**src/rtl/cpu_pkg.sv**
```systemverilog
// ============================================================================
// cpu_pkg
//   Shared CR-16 datapath definitions.
//   - PSR bit positions (C, L, F, Z, N, E)
//   - 4-bit condition codes used by Bcond/Jcond/Scond
//   - Per-flag write-enable bit indices and typical enable masks
//   - Helper that packs the six PSR state bits into a 16-bit PSR image
// ============================================================================
package cpu_pkg;

    // PSR bit positions
    localparam int PSR_C = 0;
    localparam int PSR_L = 2;
    localparam int PSR_F = 5;
    localparam int PSR_Z = 6;
    localparam int PSR_N = 7;
    localparam int PSR_E = 9;

    // Condition codes
    localparam logic [3:0] COND_EQ = 4'd0;
    localparam logic [3:0] COND_NE = 4'd1;
    localparam logic [3:0] COND_CS = 4'd2;
    localparam logic [3:0] COND_CC = 4'd3;
    localparam logic [3:0] COND_HI = 4'd4;
    localparam logic [3:0] COND_LS = 4'd5;
    localparam logic [3:0] COND_GT = 4'd6;
    localparam logic [3:0] COND_LE = 4'd7;
    localparam logic [3:0] COND_FS = 4'd8;
    localparam logic [3:0] COND_FC = 4'd9;
    localparam logic [3:0] COND_LO = 4'd10;
    localparam logic [3:0] COND_HS = 4'd11;
    localparam logic [3:0] COND_LT = 4'd12;
    localparam logic [3:0] COND_GE = 4'd13;
    localparam logic [3:0] COND_UC = 4'd14;
    localparam logic [3:0] COND_NV = 4'd15;

    // flag_we bit indices, order {C,L,F,Z,N}
    localparam int FE_C = 4;
    localparam int FE_L = 3;
    localparam int FE_F = 2;
    localparam int FE_Z = 1;
    localparam int FE_N = 0;

    // Typical enable masks
    localparam logic [4:0] FLAGS_ADD  = 5'b10100;  // C, F
    localparam logic [4:0] FLAGS_SUB  = 5'b11111;  // C, L, F, Z, N
    localparam logic [4:0] FLAGS_NONE = 5'b00000;  // logic/shift/MUL

    // Architectural PSR state, MSB-first {E,N,Z,F,L,C}
    typedef struct packed {
        logic e;
        logic n;
        logic z;
        logic f;
        logic l;
        logic c;
    } psr_state_t;

    // Expand the six state bits into a 16-bit PSR image; undefined bits are 0
    function automatic logic [15:0] psr_pack(input psr_state_t s);
        logic [15:0] v;
        v        = 16'h0000;
        v[PSR_C] = s.c;
        v[PSR_L] = s.l;
        v[PSR_F] = s.f;
        v[PSR_Z] = s.z;
        v[PSR_N] = s.n;
        v[PSR_E] = s.e;
        return v;
    endfunction

    // Extract the six state bits from a PSR image
    function automatic psr_state_t psr_unpack(input logic [15:0] v);
        psr_state_t s;
        s.c = v[PSR_C];
        s.l = v[PSR_L];
        s.f = v[PSR_F];
        s.z = v[PSR_Z];
        s.n = v[PSR_N];
        s.e = v[PSR_E];
        return s;
    endfunction

endpackage

```
**src/rtl/cond_eval.sv**
```systemverilog
// ============================================================================
// cond_eval
//   Combinational condition-code evaluator, shared by the PSR (Bcond/Jcond)
//   and the Scond writeback path.
//   Ports:
//     flag_c/l/f/z/n  in   registered flags
//     cond            in   4-bit condition code
//     cond_true       out  condition result
// ============================================================================
module cond_eval
    import cpu_pkg::*;
(
    input  logic       flag_c,
    input  logic       flag_l,
    input  logic       flag_f,
    input  logic       flag_z,
    input  logic       flag_n,
    input  logic [3:0] cond,
    output logic       cond_true
);

    always_comb begin
        cond_true = 1'b0;
        case (cond)
            COND_EQ: cond_true = flag_z;
            COND_NE: cond_true = !flag_z;
            COND_CS: cond_true = flag_c;
            COND_CC: cond_true = !flag_c;
            COND_HI: cond_true = flag_l;
            COND_LS: cond_true = !flag_l;
            COND_GT: cond_true = flag_n;
            COND_LE: cond_true = !flag_n;
            COND_FS: cond_true = flag_f;
            COND_FC: cond_true = !flag_f;
            COND_LO: cond_true = !flag_l && !flag_z;
            COND_HS: cond_true = flag_l || flag_z;
            COND_LT: cond_true = !flag_n && !flag_z;
            COND_GE: cond_true = flag_n || flag_z;
            COND_UC: cond_true = 1'b1;
            default: cond_true = 1'b0;   // COND_NV
        endcase
    end

endmodule

```
**src/rtl/psr_unit.sv**
```systemverilog
// ============================================================================
// psr_unit
//   CR-16 processor status register. Captures ALU flags under per-flag
//   enables, holds the interrupt-enable bit E, supports LPR/SPR load/read,
//   and evaluates the condition code against the registered flags.
//
//   Optional feature macro: PSR_SHADOW_EN
//     defined   -> one-deep shadow PSR; int_take saves PSR and clears E,
//                  int_ret restores it.
//     undefined -> int_take/int_ret are ignored (ports kept).
//
//   Ports:
//     clk, reset               clock, synchronous active-high reset
//     alu_c/l/f/z/n            ALU flag outputs
//     flag_we[4:0]             per-flag enables {C,L,F,Z,N}
//     psr_we, psr_wdata        PSR load (LPR)
//     psr_rdata                current PSR (SPR), combinational from regs
//     cond, cond_true          condition code and its result
//     int_take, int_ret        exception entry / return pulses
//     int_en                   current E bit
//
//   Write priority: reset > int_take > int_ret > psr_we > flag_we.
// ============================================================================
module psr_unit
    import cpu_pkg::*;
#(
    parameter int DATA_WIDTH = 16
) (
    input  logic                  clk,
    input  logic                  reset,
    input  logic                  alu_c,
    input  logic                  alu_l,
    input  logic                  alu_f,
    input  logic                  alu_z,
    input  logic                  alu_n,
    input  logic [4:0]            flag_we,
    input  logic                  psr_we,
    input  logic [DATA_WIDTH-1:0] psr_wdata,
    output logic [DATA_WIDTH-1:0] psr_rdata,
    input  logic [3:0]            cond,
    output logic                  cond_true,
    input  logic                  int_take,
    input  logic                  int_ret,
    output logic                  int_en
);

    psr_state_t psr_q;
    psr_state_t psr_d;
    psr_state_t load_val;
    logic [15:0] psr_img;

    assign load_val = psr_unpack(psr_wdata[15:0]);

`ifdef PSR_SHADOW_EN
    psr_state_t shadow_q;

    always_ff @(posedge clk) begin
        if (reset)
            shadow_q <= '0;
        else if (int_take)
            shadow_q <= psr_q;   // nested take simply overwrites
    end
`endif

    // Next-state selection in priority order (reset handled in the flop)
    always_comb begin
        psr_d = psr_q;
`ifdef PSR_SHADOW_EN
        if (int_take) begin
            // flags untouched, E cleared; same-cycle loads are dropped
            psr_d.e = 1'b0;
        end else if (int_ret) begin
            psr_d = shadow_q;
        end else
`endif
        if (psr_we) begin
            psr_d = load_val;
        end else begin
            if (flag_we[FE_C]) psr_d.c = alu_c;
            if (flag_we[FE_L]) psr_d.l = alu_l;
            if (flag_we[FE_F]) psr_d.f = alu_f;
            if (flag_we[FE_Z]) psr_d.z = alu_z;
            if (flag_we[FE_N]) psr_d.n = alu_n;
        end
    end

    always_ff @(posedge clk) begin
        if (reset)
            psr_q <= '0;
        else
            psr_q <= psr_d;
    end

    assign psr_img = psr_pack(psr_q);

    always_comb begin
        psr_rdata       = '0;
        psr_rdata[15:0] = psr_img;
    end

    assign int_en = psr_q.e;

    cond_eval u_cond_eval (
        .flag_c    (psr_q.c),
        .flag_l    (psr_q.l),
        .flag_f    (psr_q.f),
        .flag_z    (psr_q.z),
        .flag_n    (psr_q.n),
        .cond      (cond),
        .cond_true (cond_true)
    );

    // Only the defined PSR bit positions of psr_wdata are consumed
    logic unused_inputs;
`ifdef PSR_SHADOW_EN
    assign unused_inputs = ^{psr_wdata};
`else
    assign unused_inputs = ^{psr_wdata, int_take, int_ret};
`endif

endmodule

```
**config.mk**
```make
export PLATFORM = asap7
export DESIGN_NAME = psr_unit
export DESIGN_NICKNAME = d
export VERILOG_FILES = /design/src/rtl/cpu_pkg.sv /design/src/rtl/cond_eval.sv /design/src/rtl/psr_unit.sv
export SDC_FILE = /design/constraint.sdc
export NUM_CORES = 1
export LEC_CHECK = 0
export ABC_AREA = 1
export BUFFER_PORTS_ARGS = -buffer_cell BUFx4_ASAP7_75t_R
export CAP_MARGIN = 20
export CORE_ASPECT_RATIO = 1.5
export CORE_UTILIZATION = 28
export CORNER = TC
export CTS_BUF_LIST = BUFx16f_ASAP7_75t_R
export DETAILED_ROUTE_END_ITERATION = 8
export SLEW_MARGIN = 10
export SYNTH_ARGS = -nofsm -noshare
export SYNTH_HDL_FRONTEND = slang
export SYNTH_SLANG_ARGS = --single-unit
```
**constraint.sdc**
```tcl
# times in ps, capacitances in fF
create_clock -name clk -period 440 [get_ports clk]
set_input_delay 88 -clock clk [delete_from_list [all_inputs] [get_ports clk]]
set_output_delay 88 -clock clk [all_outputs]
set_load 1 [all_outputs]
```
**asap7_excerpts/config.mk**
```make
# Some lines of asap7/config.mk
# The design's config.mk overrides what is set with ?=.
export DONT_USE_CELLS          = *x1p*_ASAP7* *xp*_ASAP7*
export DONT_USE_CELLS          += SDF* ICG*
export PLACE_DENSITY ?= 0.60
export MIN_ROUTING_LAYER       ?= M2
export MIN_CLK_ROUTING_LAYER   ?= M4
export MAX_ROUTING_LAYER       ?= M7
```
**asap7_excerpts/tech.lef**
```lef
# Some lines of asap7/lef/asap7_tech_1x_201209.lef
LAYER M2
  TYPE ROUTING ;
  DIRECTION HORIZONTAL ;
  WIDTH 0.018 ;
  PITCH 0.045 0.036 ;
END M2
LAYER M3
  TYPE ROUTING ;
  DIRECTION VERTICAL ;
  PITCH 0.036 ;
  WIDTH 0.018 ;
END M3
LAYER M4
  TYPE ROUTING ;
  DIRECTION HORIZONTAL ;
  PITCH 0.048 ;
  WIDTH 0.024 ;
END M4
LAYER M5
  TYPE ROUTING ;
  DIRECTION VERTICAL ;
  PITCH 0.048 ;
  WIDTH 0.024 ;
END M5
LAYER M6
  TYPE ROUTING ;
  DIRECTION HORIZONTAL ;
  PITCH 0.064 ;
  WIDTH 0.032 ;
END M6
LAYER M7
  TYPE ROUTING ;
  DIRECTION VERTICAL ;
  PITCH 0.064 ;
  WIDTH 0.032 ;
  TYPE ROUTING ;
  DIRECTION VERTICAL ;
END M7
# Some lines of asap7/lef/asap7sc7p5t_28_R_1x_220121a.lef
SITE asap7sc7p5t
  CLASS CORE ;
  SIZE 0.054 BY 0.270 ;
END asap7sc7p5t
```
**asap7_excerpts/setRC.tcl**
```tcl
# Some lines of asap7/setRC.tcl
# kohm/um and fF/um, for estimates until the routed wires are extracted.
set_layer_rc -layer M2 -resistance 4.62311E-02 -capacitance 1.84542E-01
set_layer_rc -layer M3 -resistance 3.63251E-02 -capacitance 1.53955E-01
set_layer_rc -layer M4 -resistance 2.03083E-02 -capacitance 1.89434E-01
set_layer_rc -layer M5 -resistance 1.93005E-02 -capacitance 1.71593E-01
set_layer_rc -layer M6 -resistance 1.18619E-02 -capacitance 1.76146E-01
set_layer_rc -layer M7 -resistance 1.25311E-02 -capacitance 1.47030E-01
set_wire_rc -signal -resistance 3.23151E-02 -capacitance 1.73323E-01
set_wire_rc -clock -resistance 5.13971E-02 -capacitance 1.44549E-01
```
**asap7_excerpts/cells.lib**
```liberty
/* Excerpt of the cell library that the flow read, with its values unchanged. Cells: for some kinds
   of gate, the type with the most instances after synthesis of the first run. Some cells of the
   worst setup path after synthesis of the first run are included. Some of that path's arcs have
   their delay table, with only the index points near the path's slews and loads. Where several
   tables fit an arc's edges, the slowest sets its delay; tables that set no delay on this path are
   left out. The other tables are samples, cut to their first index points. All files have the units
   and conditions of the first. Other cells, attributes and tables are omitted. */
/* asap7/lib/NLDM/asap7sc7p5t_AO_RVT_TT_nldm_211120.lib.gz */
library (asap7sc7p5t_AO_RVT_TT_nldm_211120) {
  delay_model : table_lookup;
  capacitive_load_unit (1,ff);
  leakage_power_unit : "1pW";
  time_unit : "1ps";
  voltage_unit : "1V";
  nom_temperature : 25;
  nom_voltage : 0.7;
  operating_conditions (PVT_0P7V_25C) {
    process : 1;
    temperature : 25;
    voltage : 0.7;
  }
  lu_table_template (delay_template_7x7_x1) {
    variable_1 : input_net_transition;
    variable_2 : total_output_net_capacitance;
  }
  cell (AOI21x1_ASAP7_75t_R) {
    area : 0.11664;
    leakage_power () {
      value : 126.959;
    }
    pin (Y) {
      direction : output;
      function : "(!A1 * !B) + (!A2 * !B)";
      timing () {
        related_pin : "B";
        timing_sense : negative_unate;
        timing_type : combinational;
        when : "(A1 * !A2)";
        cell_rise (delay_template_7x7_x1) {
          index_1 ("5, 10, 20");
          index_2 ("0.72, 1.44");
          values ( \
            "10.2761, 13.1697", \
            "11.7541, 14.7002", \
            "14.8806, 17.9231" \
          );
        }
        cell_fall (delay_template_7x7_x1) {
          index_1 ("10, 20");
          index_2 ("0.72, 1.44, 2.88, 5.76");
          values ( \
            "8.33107, 10.2108, 13.9394, 21.1245", \
            "10.8268, 13.32, 17.3159, 24.5138" \
          );
        }
      }
    }
    pin (A1) {
      direction : input;
      capacitance : 1.11252;
    }
    pin (A2) {
      direction : input;
      capacitance : 0.963289;
    }
    pin (B) {
      direction : input;
      capacitance : 1.13437;
    }
  }
}
/* asap7/lib/NLDM/asap7sc7p5t_INVBUF_RVT_TT_nldm_220122.lib.gz */
library (asap7sc7p5t_INVBUF_RVT_TT_nldm_211120) {
  lu_table_template (delay_template_7x7_x1) {
    variable_1 : input_net_transition;
    variable_2 : total_output_net_capacitance;
  }
  power_lut_template (power_template_7x7_x1) {
    variable_1 : input_transition_time;
    variable_2 : total_output_net_capacitance;
  }
  cell (BUFx2_ASAP7_75t_R) {
    area : 0.0729;
    leakage_power () {
      value : 136.426;
    }
    pin (Y) {
      direction : output;
      function : "A";
      internal_power () {
        related_pin : "A";
        rise_power (power_template_7x7_x1) {
          index_1 ("5, 10, 20");
          index_2 ("1.44, 2.88, 5.76");
          values ( \
            "0.173793, 0.182104, 0.189609", \
            "0.170148, 0.177769, 0.186268", \
            "0.162561, 0.167426, 0.172883" \
          );
        }
      }
    }
    pin (A) {
      direction : input;
      capacitance : 0.534279;
    }
  }
  cell (BUFx3_ASAP7_75t_R) {
    area : 0.08748;
    pin (Y) {
      direction : output;
      function : "A";
      timing () {
        related_pin : "A";
        timing_sense : positive_unate;
        timing_type : combinational;
        cell_fall (delay_template_7x7_x1) {
          index_1 ("5, 10, 20");
          index_2 ("5.76, 11.52");
          values ( \
            "22.6254, 29.2754", \
            "24.3236, 30.9962", \
            "27.9728, 34.4761" \
          );
        }
      }
    }
    pin (A) {
      direction : input;
      capacitance : 0.62959;
    }
  }
  cell (INVx1_ASAP7_75t_R) {
    area : 0.04374;
    leakage_power () {
      value : 51.1588;
    }
    pin (Y) {
      direction : output;
      function : "!A";
    }
    pin (A) {
      direction : input;
      capacitance : 0.619928;
    }
  }
}
/* asap7/lib/NLDM/asap7sc7p5t_SIMPLE_RVT_TT_nldm_211120.lib.gz */
library (asap7sc7p5t_SIMPLE_RVT_TT_nldm_211120) {
  lu_table_template (delay_template_7x7_x1) {
    variable_1 : input_net_transition;
    variable_2 : total_output_net_capacitance;
  }
  cell (NAND2x2_ASAP7_75t_R) {
    area : 0.1458;
    pin (Y) {
      direction : output;
      function : "(!A) + (!B)";
      timing () {
        related_pin : "B";
        timing_sense : negative_unate;
        timing_type : combinational;
        cell_rise (delay_template_7x7_x1) {
          index_1 ("5, 10, 20, 40");
          index_2 ("2.88, 5.76");
          values ( \
            "11.6375, 17.5814", \
            "13.3457, 19.2224", \
            "16.9193, 22.8014", \
            "22.6464, 30.0821" \
          );
        }
        cell_fall (delay_template_7x7_x1) {
          index_1 ("10, 20");
          index_2 ("1.44, 2.88");
          values ( \
            "8.28015, 10.4692", \
            "10.3667, 13.2746" \
          );
        }
      }
    }
    pin (A) {
      direction : input;
      capacitance : 1.92205;
    }
    pin (B) {
      direction : input;
      capacitance : 2.03952;
    }
  }
  cell (NOR2x1_ASAP7_75t_R) {
    area : 0.08748;
    leakage_power () {
      value : 82.0628;
    }
    pin (Y) {
      direction : output;
      function : "(!A * !B)";
    }
    pin (A) {
      direction : input;
      capacitance : 1.00136;
    }
    pin (B) {
      direction : input;
      capacitance : 1.01718;
    }
  }
  cell (NOR2x2_ASAP7_75t_R) {
    area : 0.1458;
    pin (Y) {
      direction : output;
      function : "(!A * !B)";
      timing () {
        related_pin : "A";
        timing_sense : negative_unate;
        timing_type : combinational;
        cell_rise (delay_template_7x7_x1) {
          index_1 ("10, 20, 40");
          index_2 ("1.44, 2.88");
          values ( \
            "10.9319, 13.8412", \
            "13.3093, 16.5588", \
            "16.4824, 20.3832" \
          );
        }
        cell_fall (delay_template_7x7_x1) {
          index_1 ("10, 20, 40");
          index_2 ("1.44, 2.88");
          values ( \
            "10.4477, 12.9059", \
            "13.5865, 16.426", \
            "18.053, 21.9103" \
          );
        }
      }
    }
    pin (A) {
      direction : input;
      capacitance : 1.93079;
    }
    pin (B) {
      direction : input;
      capacitance : 2.05083;
    }
  }
}
```
## The excerpt's cells in the synthesized netlist of the first run

Cells by type:

| cell | number | total area (sq um) |
|---|---|---|
| BUFx2 | 16 | 1.166 |
| NOR2x1 | 11 | 0.962 |
| AOI21x1 | 8 | 0.933 |
| INVx1 | 8 | 0.350 |
| NAND2x2 | 6 | 0.875 |
| NOR2x2 | 2 | 0.292 |
| BUFx3 | 1 | 0.087 |
| other types (14) | 42 | 5.468 |
| all cells | 94 | 10.133 |

## Cell delays on the worst setup path before layout of the first run

OpenSTA, ideal clock, no wires.

- Kind: input to output
- Arrival at the input port: 88.0 ps

Arc by arc:

| cell | arc | transitions | input slew (ps) | fanout | output load (fF) | arc delay (ps) | arrival at the output (ps) |
|---|---|---|---|---|---|---|---|
| BUFx3 | A -> Y | fall -> fall | 0.0 | 5 | 6.43 | 21.7 | 109.7 |
| NAND2x2 | B -> Y | fall -> rise | 18.9 | 3 | 3.94 | 18.7 | 128.4 |
| NOR2x2 | A -> Y | rise -> fall | 23.8 | 2 | 2.09 | 15.8 | 144.2 |
| AOI21x1 | B -> Y | fall -> rise | 15.9 | 1 | 1.13 | 15.3 | 159.5 |
| AOI21x1 | B -> Y | rise -> fall | 18.6 | 1 | 1.93 | 14.2 | 173.8 |
| NOR2x2 | A -> Y | fall -> rise | 19.6 | 1 | 2.04 | 14.5 | 188.3 |
| NAND2x2 | B -> Y | rise -> fall | 15.2 | 1 | 1.00 | 8.6 | 196.9 |

- Arrival: 196.9 ps
- Data required time: 352.0 ps
- Path slack: 155.1 ps

==> metrics.cfg, run 1 <==
[finish]
final_cell_mix=BUFx4 (30), NOR2x1 (11), TIELOx1 (10)
num_antenna_cells=0
final_util_pct=42.6
num-fill-cells=188
multi_input_area_um2=6.12
final_common_cell=BUFx4
layout.area.seq_um2=1.75
final_area_um2=14.6
fin_nets=155
drive_above_1_share_pct=50.0
area_delta_synth_final_pct=43.6

[cts]
clock_path_buffers=2
htreeDepth=1
cts_tree=built
cts_buffers=3
clockRootBuffer=BUFx16f
clk_pin_slew_ps=7
ctsResizeCount=0
clock_latency_ps=34
hold_buffers=0
clock-sinks=6
post-cts-setup-buffers=0

[critical_path]
cp-end-kind=output pin
cp.depth=9
rr_worst_depth=3
cp-endpoint=cond_true
worst_setup_path_start_kind=input port
r2r-end=psr_rdata[2]
worstPathArrival_ps=246
crit_chain=BUFx4 -> INVx3 -> NAND2x1 -> NOR2x1 -> OAI21x1 -> NAND2x2 -> NOR2x2 -> NAND2x2 -> BUFx4
worstPathRequired_ps=352
r2r_start=psr_rdata[2]
cp-startpoint=cond[0]
cp_num_buf_inv=3
max_stage_delay_ps=25
criticalPathCategory=in -> out
regToRegSetupSlack_ps=281
crit_fanout=5
crit_family=simple AND/OR/NAND/NOR gates
cpMaxStageDelayCell=BUFx4

[pwr]
peakVddDrop_uv=2390
powerDensity_mw_per_mm2=6860
p_leak_nw=12.0

[detailed_routing]
drt_pass1_iterations=2
drt_iter0_markers=6
vias=742
ant_nets=0
drc_errors=0
vias_per_cell=4.36
routedWlPerCell_um=1.17
routed_wirelength_um=199

[die]
coreArea_um2=34.1
rows=26
dieArea_um2=64.7
die_y_um=9.37
initial_core_util_pct=29.7
ios=53
dieWidth_um=6.91

[logic_synthesis]
seq_area_frac_synth_pct=17.3
synth_cell_types=21
syn_area_per_cell_um2=0.108
netlist_instances=94
yosysWarnings=1
syn_area_um2=10.1
ys_seq_elements=6

[timing]
worst_pin_slew_ps=55.1
finalCriticalPeriod_ps=334
finClkSkew_ps=0
fmax_mhz=3000
hold_viol_final=0
min_period_over_period_pct=75.8
maxSlewViolCount=0
rsz0062_at_grt=false
setup_viol=0
fin_setup_tns_ps=0
relSlewSlack_pct=82.8

[global_routing]
track_usage_pct=4.37
grt_max_degree=8
gr-total-overflow=0
grt_first_pass_wirelength_um=361
grt_pass1_vias=870

[place]
dp_hpwl_um=188
routabilityCongestion=0.503
io_buffers=30
dpl-instance-area_um2=13.6

[hold_path]
hold_class=in -> reg
hold_path_depth=2

[flow_run]
maxCapViolations=0

[run_status]
outcome=finished clean

[report_power, final]
group,leakage [nW],internal (mW),switching [mW]
Combinational,9.14,0.0132,0.0113
Clock,1.53,0.0469,0.00934
Sequential,1.37,0.0176,0.00156
Total,12.0,0.0777,0.0222
[sequential cells by signal (all words and copies together) (netlist names)]
| name | flops |
|---|---|
| int_en | 1 |
| psr_rdata | 5 |
[synthesized netlist by cell type]
cell / instances / share of area, %
NOR2x2: 2 / 2.9
OA211x2: 5 / 5.8
BUFx12f: 1 / 2.6
NAND2x1: 5 / 4.3
NAND2x2: 6 / 8.6
TIELOx1: 1 / 0.43
AND2x2: 6 / 5.2
OAI21x1: 4 / 4.6
BUFx3: 1 / 0.86
INVx1: 8 / 3.5
AOI21x1: 8 / 9.2
OA21x2: 2 / 2.0
NAND3x1: 2 / 3.2
INVx8: 1 / 1.4
INVx2: 1 / 0.58
DFFHQNx1: 6 / 17
BUFx2: 16 / 12
OR2x2: 1 / 0.86
INVx3: 2 / 1.4
OR3x1: 5 / 4.3
NOR2x1: 11 / 9.5
[stage by stage]
step | hold WS [ps] | setup WS [ps] | cells | power, mW
2_1_floorplan | 85.9 | 155 | 103 | 0.0370
3_3_place_gp | 85.3 | 107 | 167 | 0.0437
3_5_place_dp | 86.7 | 106 | 167 | 0.0440
4_1_cts | 87.0 | 106 | 170 | 0.101
5_1_grt | 86.7 | 99.9 | 170 | 0.103
6_report | 87.2 | 106 | 170 | 0.0998
[how the worst min path moves through the flow]
| stage | to | slack [ps] | startpoint |
|---|---|---|---|
| 6_report | int_en | 87 | psr_wdata[9] |
| 5_1_grt | int_en | 87 | psr_wdata[9] |
| 4_1_cts | int_en | 87 | psr_wdata[9] |
| 3_5_place_dp | int_en | 87 | int_en |
| 3_3_place_gp | int_en | 85 | int_en |
| 2_1_floorplan | int_en | 86 | int_en |
[routing by layer]
| layer | GRT usage [%] | routed length [um] | part of all wire, % |
|---|---|---|---|
| M2 | 6.78 | 57 | 29 |
| M3 | 8.90 | 100 | 50 |
| M4 | 3.61 | 28 | 14 |
| M5 | 2.13 | 12 | 6.0 |
| M6 | 0 | 0 | 0 |
| M7 | 0 | 0 | 0 |
[area by class of cell]
class | count | area share (%)
clock buffers | 3 | 6.61
inverters | 12 | 4.81
multi-input cells | 57 | 42.1
flip-flops and latches | 6 | 12.0
well taps | 52 | 10.4
tie cells | 10 | 3.01
repair buffers | 30 | 21.0
[cells by family after synthesis]
logic type,after synthesis,synth area share [%]
simple gates,38,38.8
other cells,1,0.432
flops,6,17.3
buf+inv,30,21.9
compound gates,19,21.6
No activity file was read; power rests on OpenSTA's default activity.
==> run 2, diff against run 1 <==
- ABC_AREA: 1 -> 0
- clock period: 440 -> 300 ps (I/O delays scaled with it)
==> run 2 against run 1 <==
Sequential share of layout area rose by 1.4 points. Design area fell by 10%. Clock power rose by 47%. Synthesized cell count fell by 17%. Critical path depth fell by 3. Wire length fell by 13%. Worst hold slack got worse by 20 ps. Register-to-register slack got worse by 140 ps. Clock-buffer cell count did not move. Clock skew did not move. Critical path type is now reg -> out. Critical endpoint unchanged. Highest routed layer unchanged.
==> metrics.cfg, run 2 <==
[place]
routabilityCongestion=0.486
dp_hpwl_um=160
dpl-instance-area_um2=11.9
io_buffers=30

[finish]
largest_register_ffs=5
num-fill-cells=159
final_common_cell=BUFx4
drive_above_1_share_pct=53.6
fin_nets=149
final_area_um2=13.1
area_delta_synth_final_pct=68.3
layout.area.seq_um2=1.75
num_antenna_cells=0
multi_input_area_um2=4.11
final_cell_mix=BUFx4 (29), INVx1 (10), TIELOx1 (10)
final_util_pct=49.4

[detailed_routing]
routed_wirelength_um=174
routedWlPerCell_um=1.10
drc_errors=0
drt_iter0_markers=6
vias_per_cell=4.42
drt_pass1_iterations=2
vias=699
ant_nets=0

[logic_synthesis]
synth.top_cells.by_area=DFFHQNx1 (23%), BUFx2 (15%), OA211x2 (14%)
ys_top_cells_by_count=BUFx2 (16), INVx1 (10), OA211x2 (9), OR3x1 (8), DFFHQNx1 (6)
netlist_instances=78
yosysMostFrequentCell=BUFx2
async_flop_share_pct=0
seq_area_frac_synth_pct=22.5
netlist.area_leader.share_pct=22.5
synth-main-ff-cell=DFFHQNx1
syn_area_per_cell_um2=0.0996
synth_top_area_cell=DFFHQNx1
syn_area_um2=7.77
ys_seq_elements=6
yosysWarnings=1
synth_cell_types=19

[cts]
htreeDepth=1
cts_tree=built
clockRootBuffer=BUFx16f
cts_buffers=3
clock_latency_ps=34
clock_path_buffers=2
clock-sinks=6
hold_buffers=0
clk_pin_slew_ps=7

[timing]
fmax_mhz=3340
hold_viol_final=0
finalCriticalPeriod_ps=299
min_period_over_period_pct=99.8
worst_pin_slew_ps=47.3
fin_setup_tns_ps=0
rsz0062_at_grt=true
setup_viol=0
whs_ps=67.4
relSlewSlack_pct=85.2
maxSlewViolCount=0
finClkSkew_ps=0

[global_routing]
grt_max_degree=8
m2_usage_pct=6.52
grt_use_m3_pct=9.06
gr-total-overflow=0
grt_pass1_vias=793
grt_busiest_layer=M3
grt_first_pass_wirelength_um=293
track_usage_pct=4.26
m4_usage_pct=2.39

[die]
coreArea_um2=26.5
dieWidth_um=6.30
initial_core_util_pct=29.3
rows=23
ios=53
dieArea_um2=53.3
die_y_um=8.45

[pwr]
p_leak_nw=11.7
peakVddDrop_uv=4490
powerDensity_mw_per_mm2=10900

[flow_run]
maxCapViolations=0

[critical_path]
worstPathRequired_ps=240
worst_setup_path_start_kind=register
cp-end-kind=output pin
worstPathArrival_ps=239
criticalPathCategory=reg -> out
crit_fanout=2

[hold_path]
hold_class=in -> reg

[run_status]
outcome=finished clean

## run 2: cell count changes in the layout (fill, tap and decap cells not counted), sizes merged, moves of 2 or more
cell   delta
NOR2      -8
NAND2     -7
NAND3     -2
BUF       +9
OAI21     -3
AOI21     -7
OA211     +4
OR3       +3
AND3      +4
## run 2: worst paths after layout
check | startpoint | end | slack, ps | cells past startpoint
worst min register to register | int_en | int_en | 83 | 2
worst min-delay path | psr_wdata[0] | psr_rdata[0] | 67 | 2
worst max-delay path | psr_rdata[7] | cond_true | 0.6 | 6
worst max register to register | psr_rdata[7] | psr_rdata[7] | 140 | 4
## run 2: repair_timing
action                                  CTS  global route
cloned                                    0             0
endpoints found under the setup margin    1             1
pin swaps                                 5             0
endpoints found under the hold margin     0             0
setup buffers                             2             0
gates resized for setup                   1             0
## run 2: report_power, final
group | internal (mW) | total [mW] | switching [mW]
clock | 0.0688 | 0.0824 | 0.0136
combinational | 0.0213 | 0.0331 | 0.0117
sequential | 0.0258 | 0.0271 | 0.00132
total | 0.116 | 0.143 | 0.0267
## run 2: cells by family (layout without fill, tap and decap cells)
kind of cell | count (synthesis) | count (layout) | share of synthesized area [%]
buffers and inverters | 29 | 54 | 24.0
AND/OR/NAND/NOR | 28 | 28 | 31.9
AO/OA/AOI/OAI | 13 | 13 | 18.9
flip-flops | 6 | 6 | 22.5
other | 1 | 10 | 0.563
XOR/XNOR | 1 | 1 | 2.06
## run 2: routing by layer
layer  share of wire (%)  vias up  wire [um]
M4                   9.2       27         16
M1                     -      300          -
M3                    49       52         85
M5                    13        0         22
M2                    29      320         50
M6                     0        0          0
M7                     0        -          0
## run 2: layout make-up
type / instances / share of cell area (%)
clock buffers: 3 / 7.36
tie cells: 10 / 3.34
repair buffers: 39 / 30.0
inverters: 12 / 4.24
multi-input cells: 42 / 31.4
well taps: 46 / 10.3
flip-flops and latches: 6 / 13.4
## run 2: metrics by stage
step	worst slack, ps	power (mW)	instances
4_1_cts	-0.0723	0.143	158
6_report	0.559	0.143	158
3_5_place_dp	-1.69	0.0597	153
3_3_place_gp	-1.31	0.0594	153
5_1_grt	-6.28	0.147	158
2_1_floorplan	34.6	0.0467	87
## run 2: critical path, cell delays in order (launching register included)
cell and delay, ps:
DFFHQNx1 54, NAND2x1 10, OA211x2 37, OR3x1 29, AND3x1 17, OR4x1 37
BUFx4f 20
==> run 3, diff against run 2 <==
- CORE_ASPECT_RATIO: 1.5 -> not set
- CORE_UTILIZATION: 28 -> 36
- PLACE_DENSITY: not set -> 0.76
- SYNTH_HIERARCHICAL: not set -> 1
- SYNTH_MINIMUM_KEEP_SIZE: not set -> 0
==> run 3 against run 2 <==
The flow now finishes with violations (setup timing). Sequential power barely moved. Final cell count fell by 1.3%. Critical path depth rose by 2. Critical endpoint unchanged. Largest power group unchanged. Sequential share of layout area fell by 0.64 points. Synthesized cell count rose by 3.8%. Design area rose by 5.0%.
==> metrics.cfg, run 3 <==
[detailed_routing]
drt_iter0_markers=15
top_layer_used=M5
vias_per_cell=4.72
ant_nets=0
drc_errors=0
dr_wl_m4_um=21
drt_pass1_iterations=2
drt-m2-wl_um=62
vias=737
routed_wirelength_um=174
routedWlPerCell_um=1.12
m3WireLength_um=75

[timing]
maxSlewViolCount=0
worst_pin_slew_ps=32.2
finClkSkew_ps=0
fin_setup_tns_ps=-13.3
rsz0062_at_grt=true
hold_viol_final=0
setup_ws_ps=-13.3
relSlewSlack_pct=89.9
finalCriticalPeriod_ps=313
min_period_over_period_pct=104
setup_viol=1
fmax_mhz=3190

[hold_path]
hold_class=in -> reg
min-delay-start=reset
hold_path_depth=2
holdPathEnd=int_en

[cts]
cts_buffers=3
clk_pin_slew_ps=7
hold_buffers=0
htreeDepth=1
clock_path_buffers=2
clock-sinks=6
cts_tree=built
clockRootBuffer=BUFx16f
clock_latency_ps=33

[logic_synthesis]
yosysMostFrequentCell=INVx1
synth_compound_area_share_pct=32.3
syn_area_per_cell_um2=0.104
syn_area_um2=8.44
synthAdderAreaFrac_pct=0
synth-main-ff-cell=DFFHQNx1
synth_xor_area_share_pct=0
async_flop_share_pct=0
netlist.area_leader.share_pct=20.7
yosysWarnings=33
synth_simple_gate_area_share_pct=22.5
ys_top_cells_by_count=INVx1 (14), BUFx2 (11), NOR2x1 (8)
synth_comb_area_leader=compound AO/OA/AOI/OAI gates
synth_top_area_cell=DFFHQNx1
netlist_instances=81
synth.top_cells.by_area=DFFHQNx1 (21%), AOI21x1 (9.7%), BUFx2 (9.5%)
ys_seq_elements=6
seq_area_frac_synth_pct=20.7
synth_cell_types=22

[critical_path]
worstPathRequired_ps=240
worst_setup_path_start_kind=register
rr_worst_depth=4
crit_path_frequent_cell=INVx2
crit_chain=INVx2 -> BUFx3 -> INVx2 -> OA211x2 -> AO211x2 -> AO32x1 -> AOI211x1 -> BUFx4f
max_stage_delay_ps=54
regToRegSetupSlack_ps=162
crit_fanout=3
criticalPathCategory=reg -> out
r2r_start=psr_rdata[6]
worstPathArrival_ps=253
r2r-end=psr_rdata[6]
cpMaxStageDelayCell=DFFHQNx1
cp-end-kind=output pin

[finish]
largest_register_ffs=5
final_area_um2=13.7
num-fill-cells=129
area_delta_synth_final_pct=62.7
layout.area.seq_um2=1.75
final_cell_mix=BUFx4 (29), INVx1 (12), BUFx3 (12)
final_common_cell=BUFx4
multi_input_area_um2=4.62
fin_nets=159
num_antenna_cells=0
drive_above_1_share_pct=49.2

[place]
routabilityCongestion=0.493
dpl-instance-area_um2=12.1
dp_hpwl_um=150
io_buffers=30

[pwr]
p_leak_nw=12.3
p_int_mw=0.117
power_frac_comb_pct=25.4
p_switching_mw=0.0295
seq_power_share_pct=18.4
peakVddDrop_uv=5970
powerDensity_mw_per_mm2=10700
pwr-share-clk_pct=56.3
netSwitchingFraction_pct=20.1

[global_routing]
track_usage_pct=4.82
grt_first_pass_wirelength_um=298
grt_max_degree=13
gr-total-overflow=0
grt_pass1_vias=772

[die]
die_y_um=6.84
rows=17
coreArea_um2=22.1
initial_core_util_pct=38.3
ios=53
dieArea_um2=46.8
dieWidth_um=6.84

[flow_run]
maxCapViolations=0

[run_status]
outcome=complete, but fails checks
violations=setup timing

==> run 3: what timing repair did <==
item | in CTS | in global routing
gates resized for setup | 3 | 0
pin swaps | 5 | 3
setup buffers | 5 | 2
setup endpoints to repair | 1 | 1
==> run 3: per-layer routing <==
metal,track usage (%),up-vias
M2,9.32,344
M4,3.09,19
M6,0,0
M1,-,322
M7,0,-
M5,3.42,0
M3,8.19,52
==> run 3: cell families (layout without fill, tap and decap cells) <==
family	after synthesis	after routing
AOI/OAI and AO/OA	24	24
buffers and inverters	29	61
and+or+nand+nor	21	21
other	1	10
DFF	6	6
==> run 3: per-stage QoR <==
| step | setup WS [ps] | std cells | utilization (%) | hold WS (ps) | power (mW) |
|---|---|---|---|---|---|
| floorplan | 33.2 | 90 | - | 66.4 | 0.0483 |
| global placement | 3.78 | 146 | 54.9 | 68.9 | 0.0606 |
| detailed placement | 2.42 | 146 | 54.9 | 70.4 | 0.0609 |
| CTS | -13.9 | 154 | 61.5 | 52.5 | 0.146 |
| global route | -19.9 | 156 | 62.3 | 52.9 | 0.150 |
| finish | -13.3 | 156 | 62.3 | 52.9 | 0.146 |
==> run 3: critical path, delay by kind of cell (launching register included) <==
family / cells / cell delay (ps)
AO/OA/AOI/OAI: 4 / 104
buffers and inverters: 4 / 61
flip-flops: 1 / 54
==> run 3: final cells by class <==
type	count	area share [%]
Multi-Input combinational cell	45	33.7
Timing Repair Buffer	43	31.1
Sequential cell	6	12.7
Tap cell	34	7.22
Clock buffer	3	7.01
Inverter	15	5.10
Tie cell	10	3.18
==> run 3: how the worst max path moves through the flow <==
stage | from | to | cells after the start | slack [ps]
2_1_floorplan | psr_rdata[6] | cond_true | 6 | 33
6_report | psr_rdata[6] | cond_true | 8 | -13
5_1_grt | psr_rdata[7] | cond_true | 7 | -20
3_3_place_gp | cond[1] | cond_true | 7 | 4
3_5_place_dp | cond[1] | cond_true | 7 | 2
4_1_cts | psr_rdata[6] | cond_true | 8 | -14
==> run 3: power groups by stage <==
stage,Sequential [mW],Clock [mW],Combinational [mW]
after global placement,0.0272,0,0.0334
after detailed placement,0.0272,0,0.0337
after CTS,0.0269,0.0831,0.0363
after global routing,0.0270,0.0846,0.0389
final,0.0269,0.0823,0.0371
after floorplan,0.0271,0,0.0212
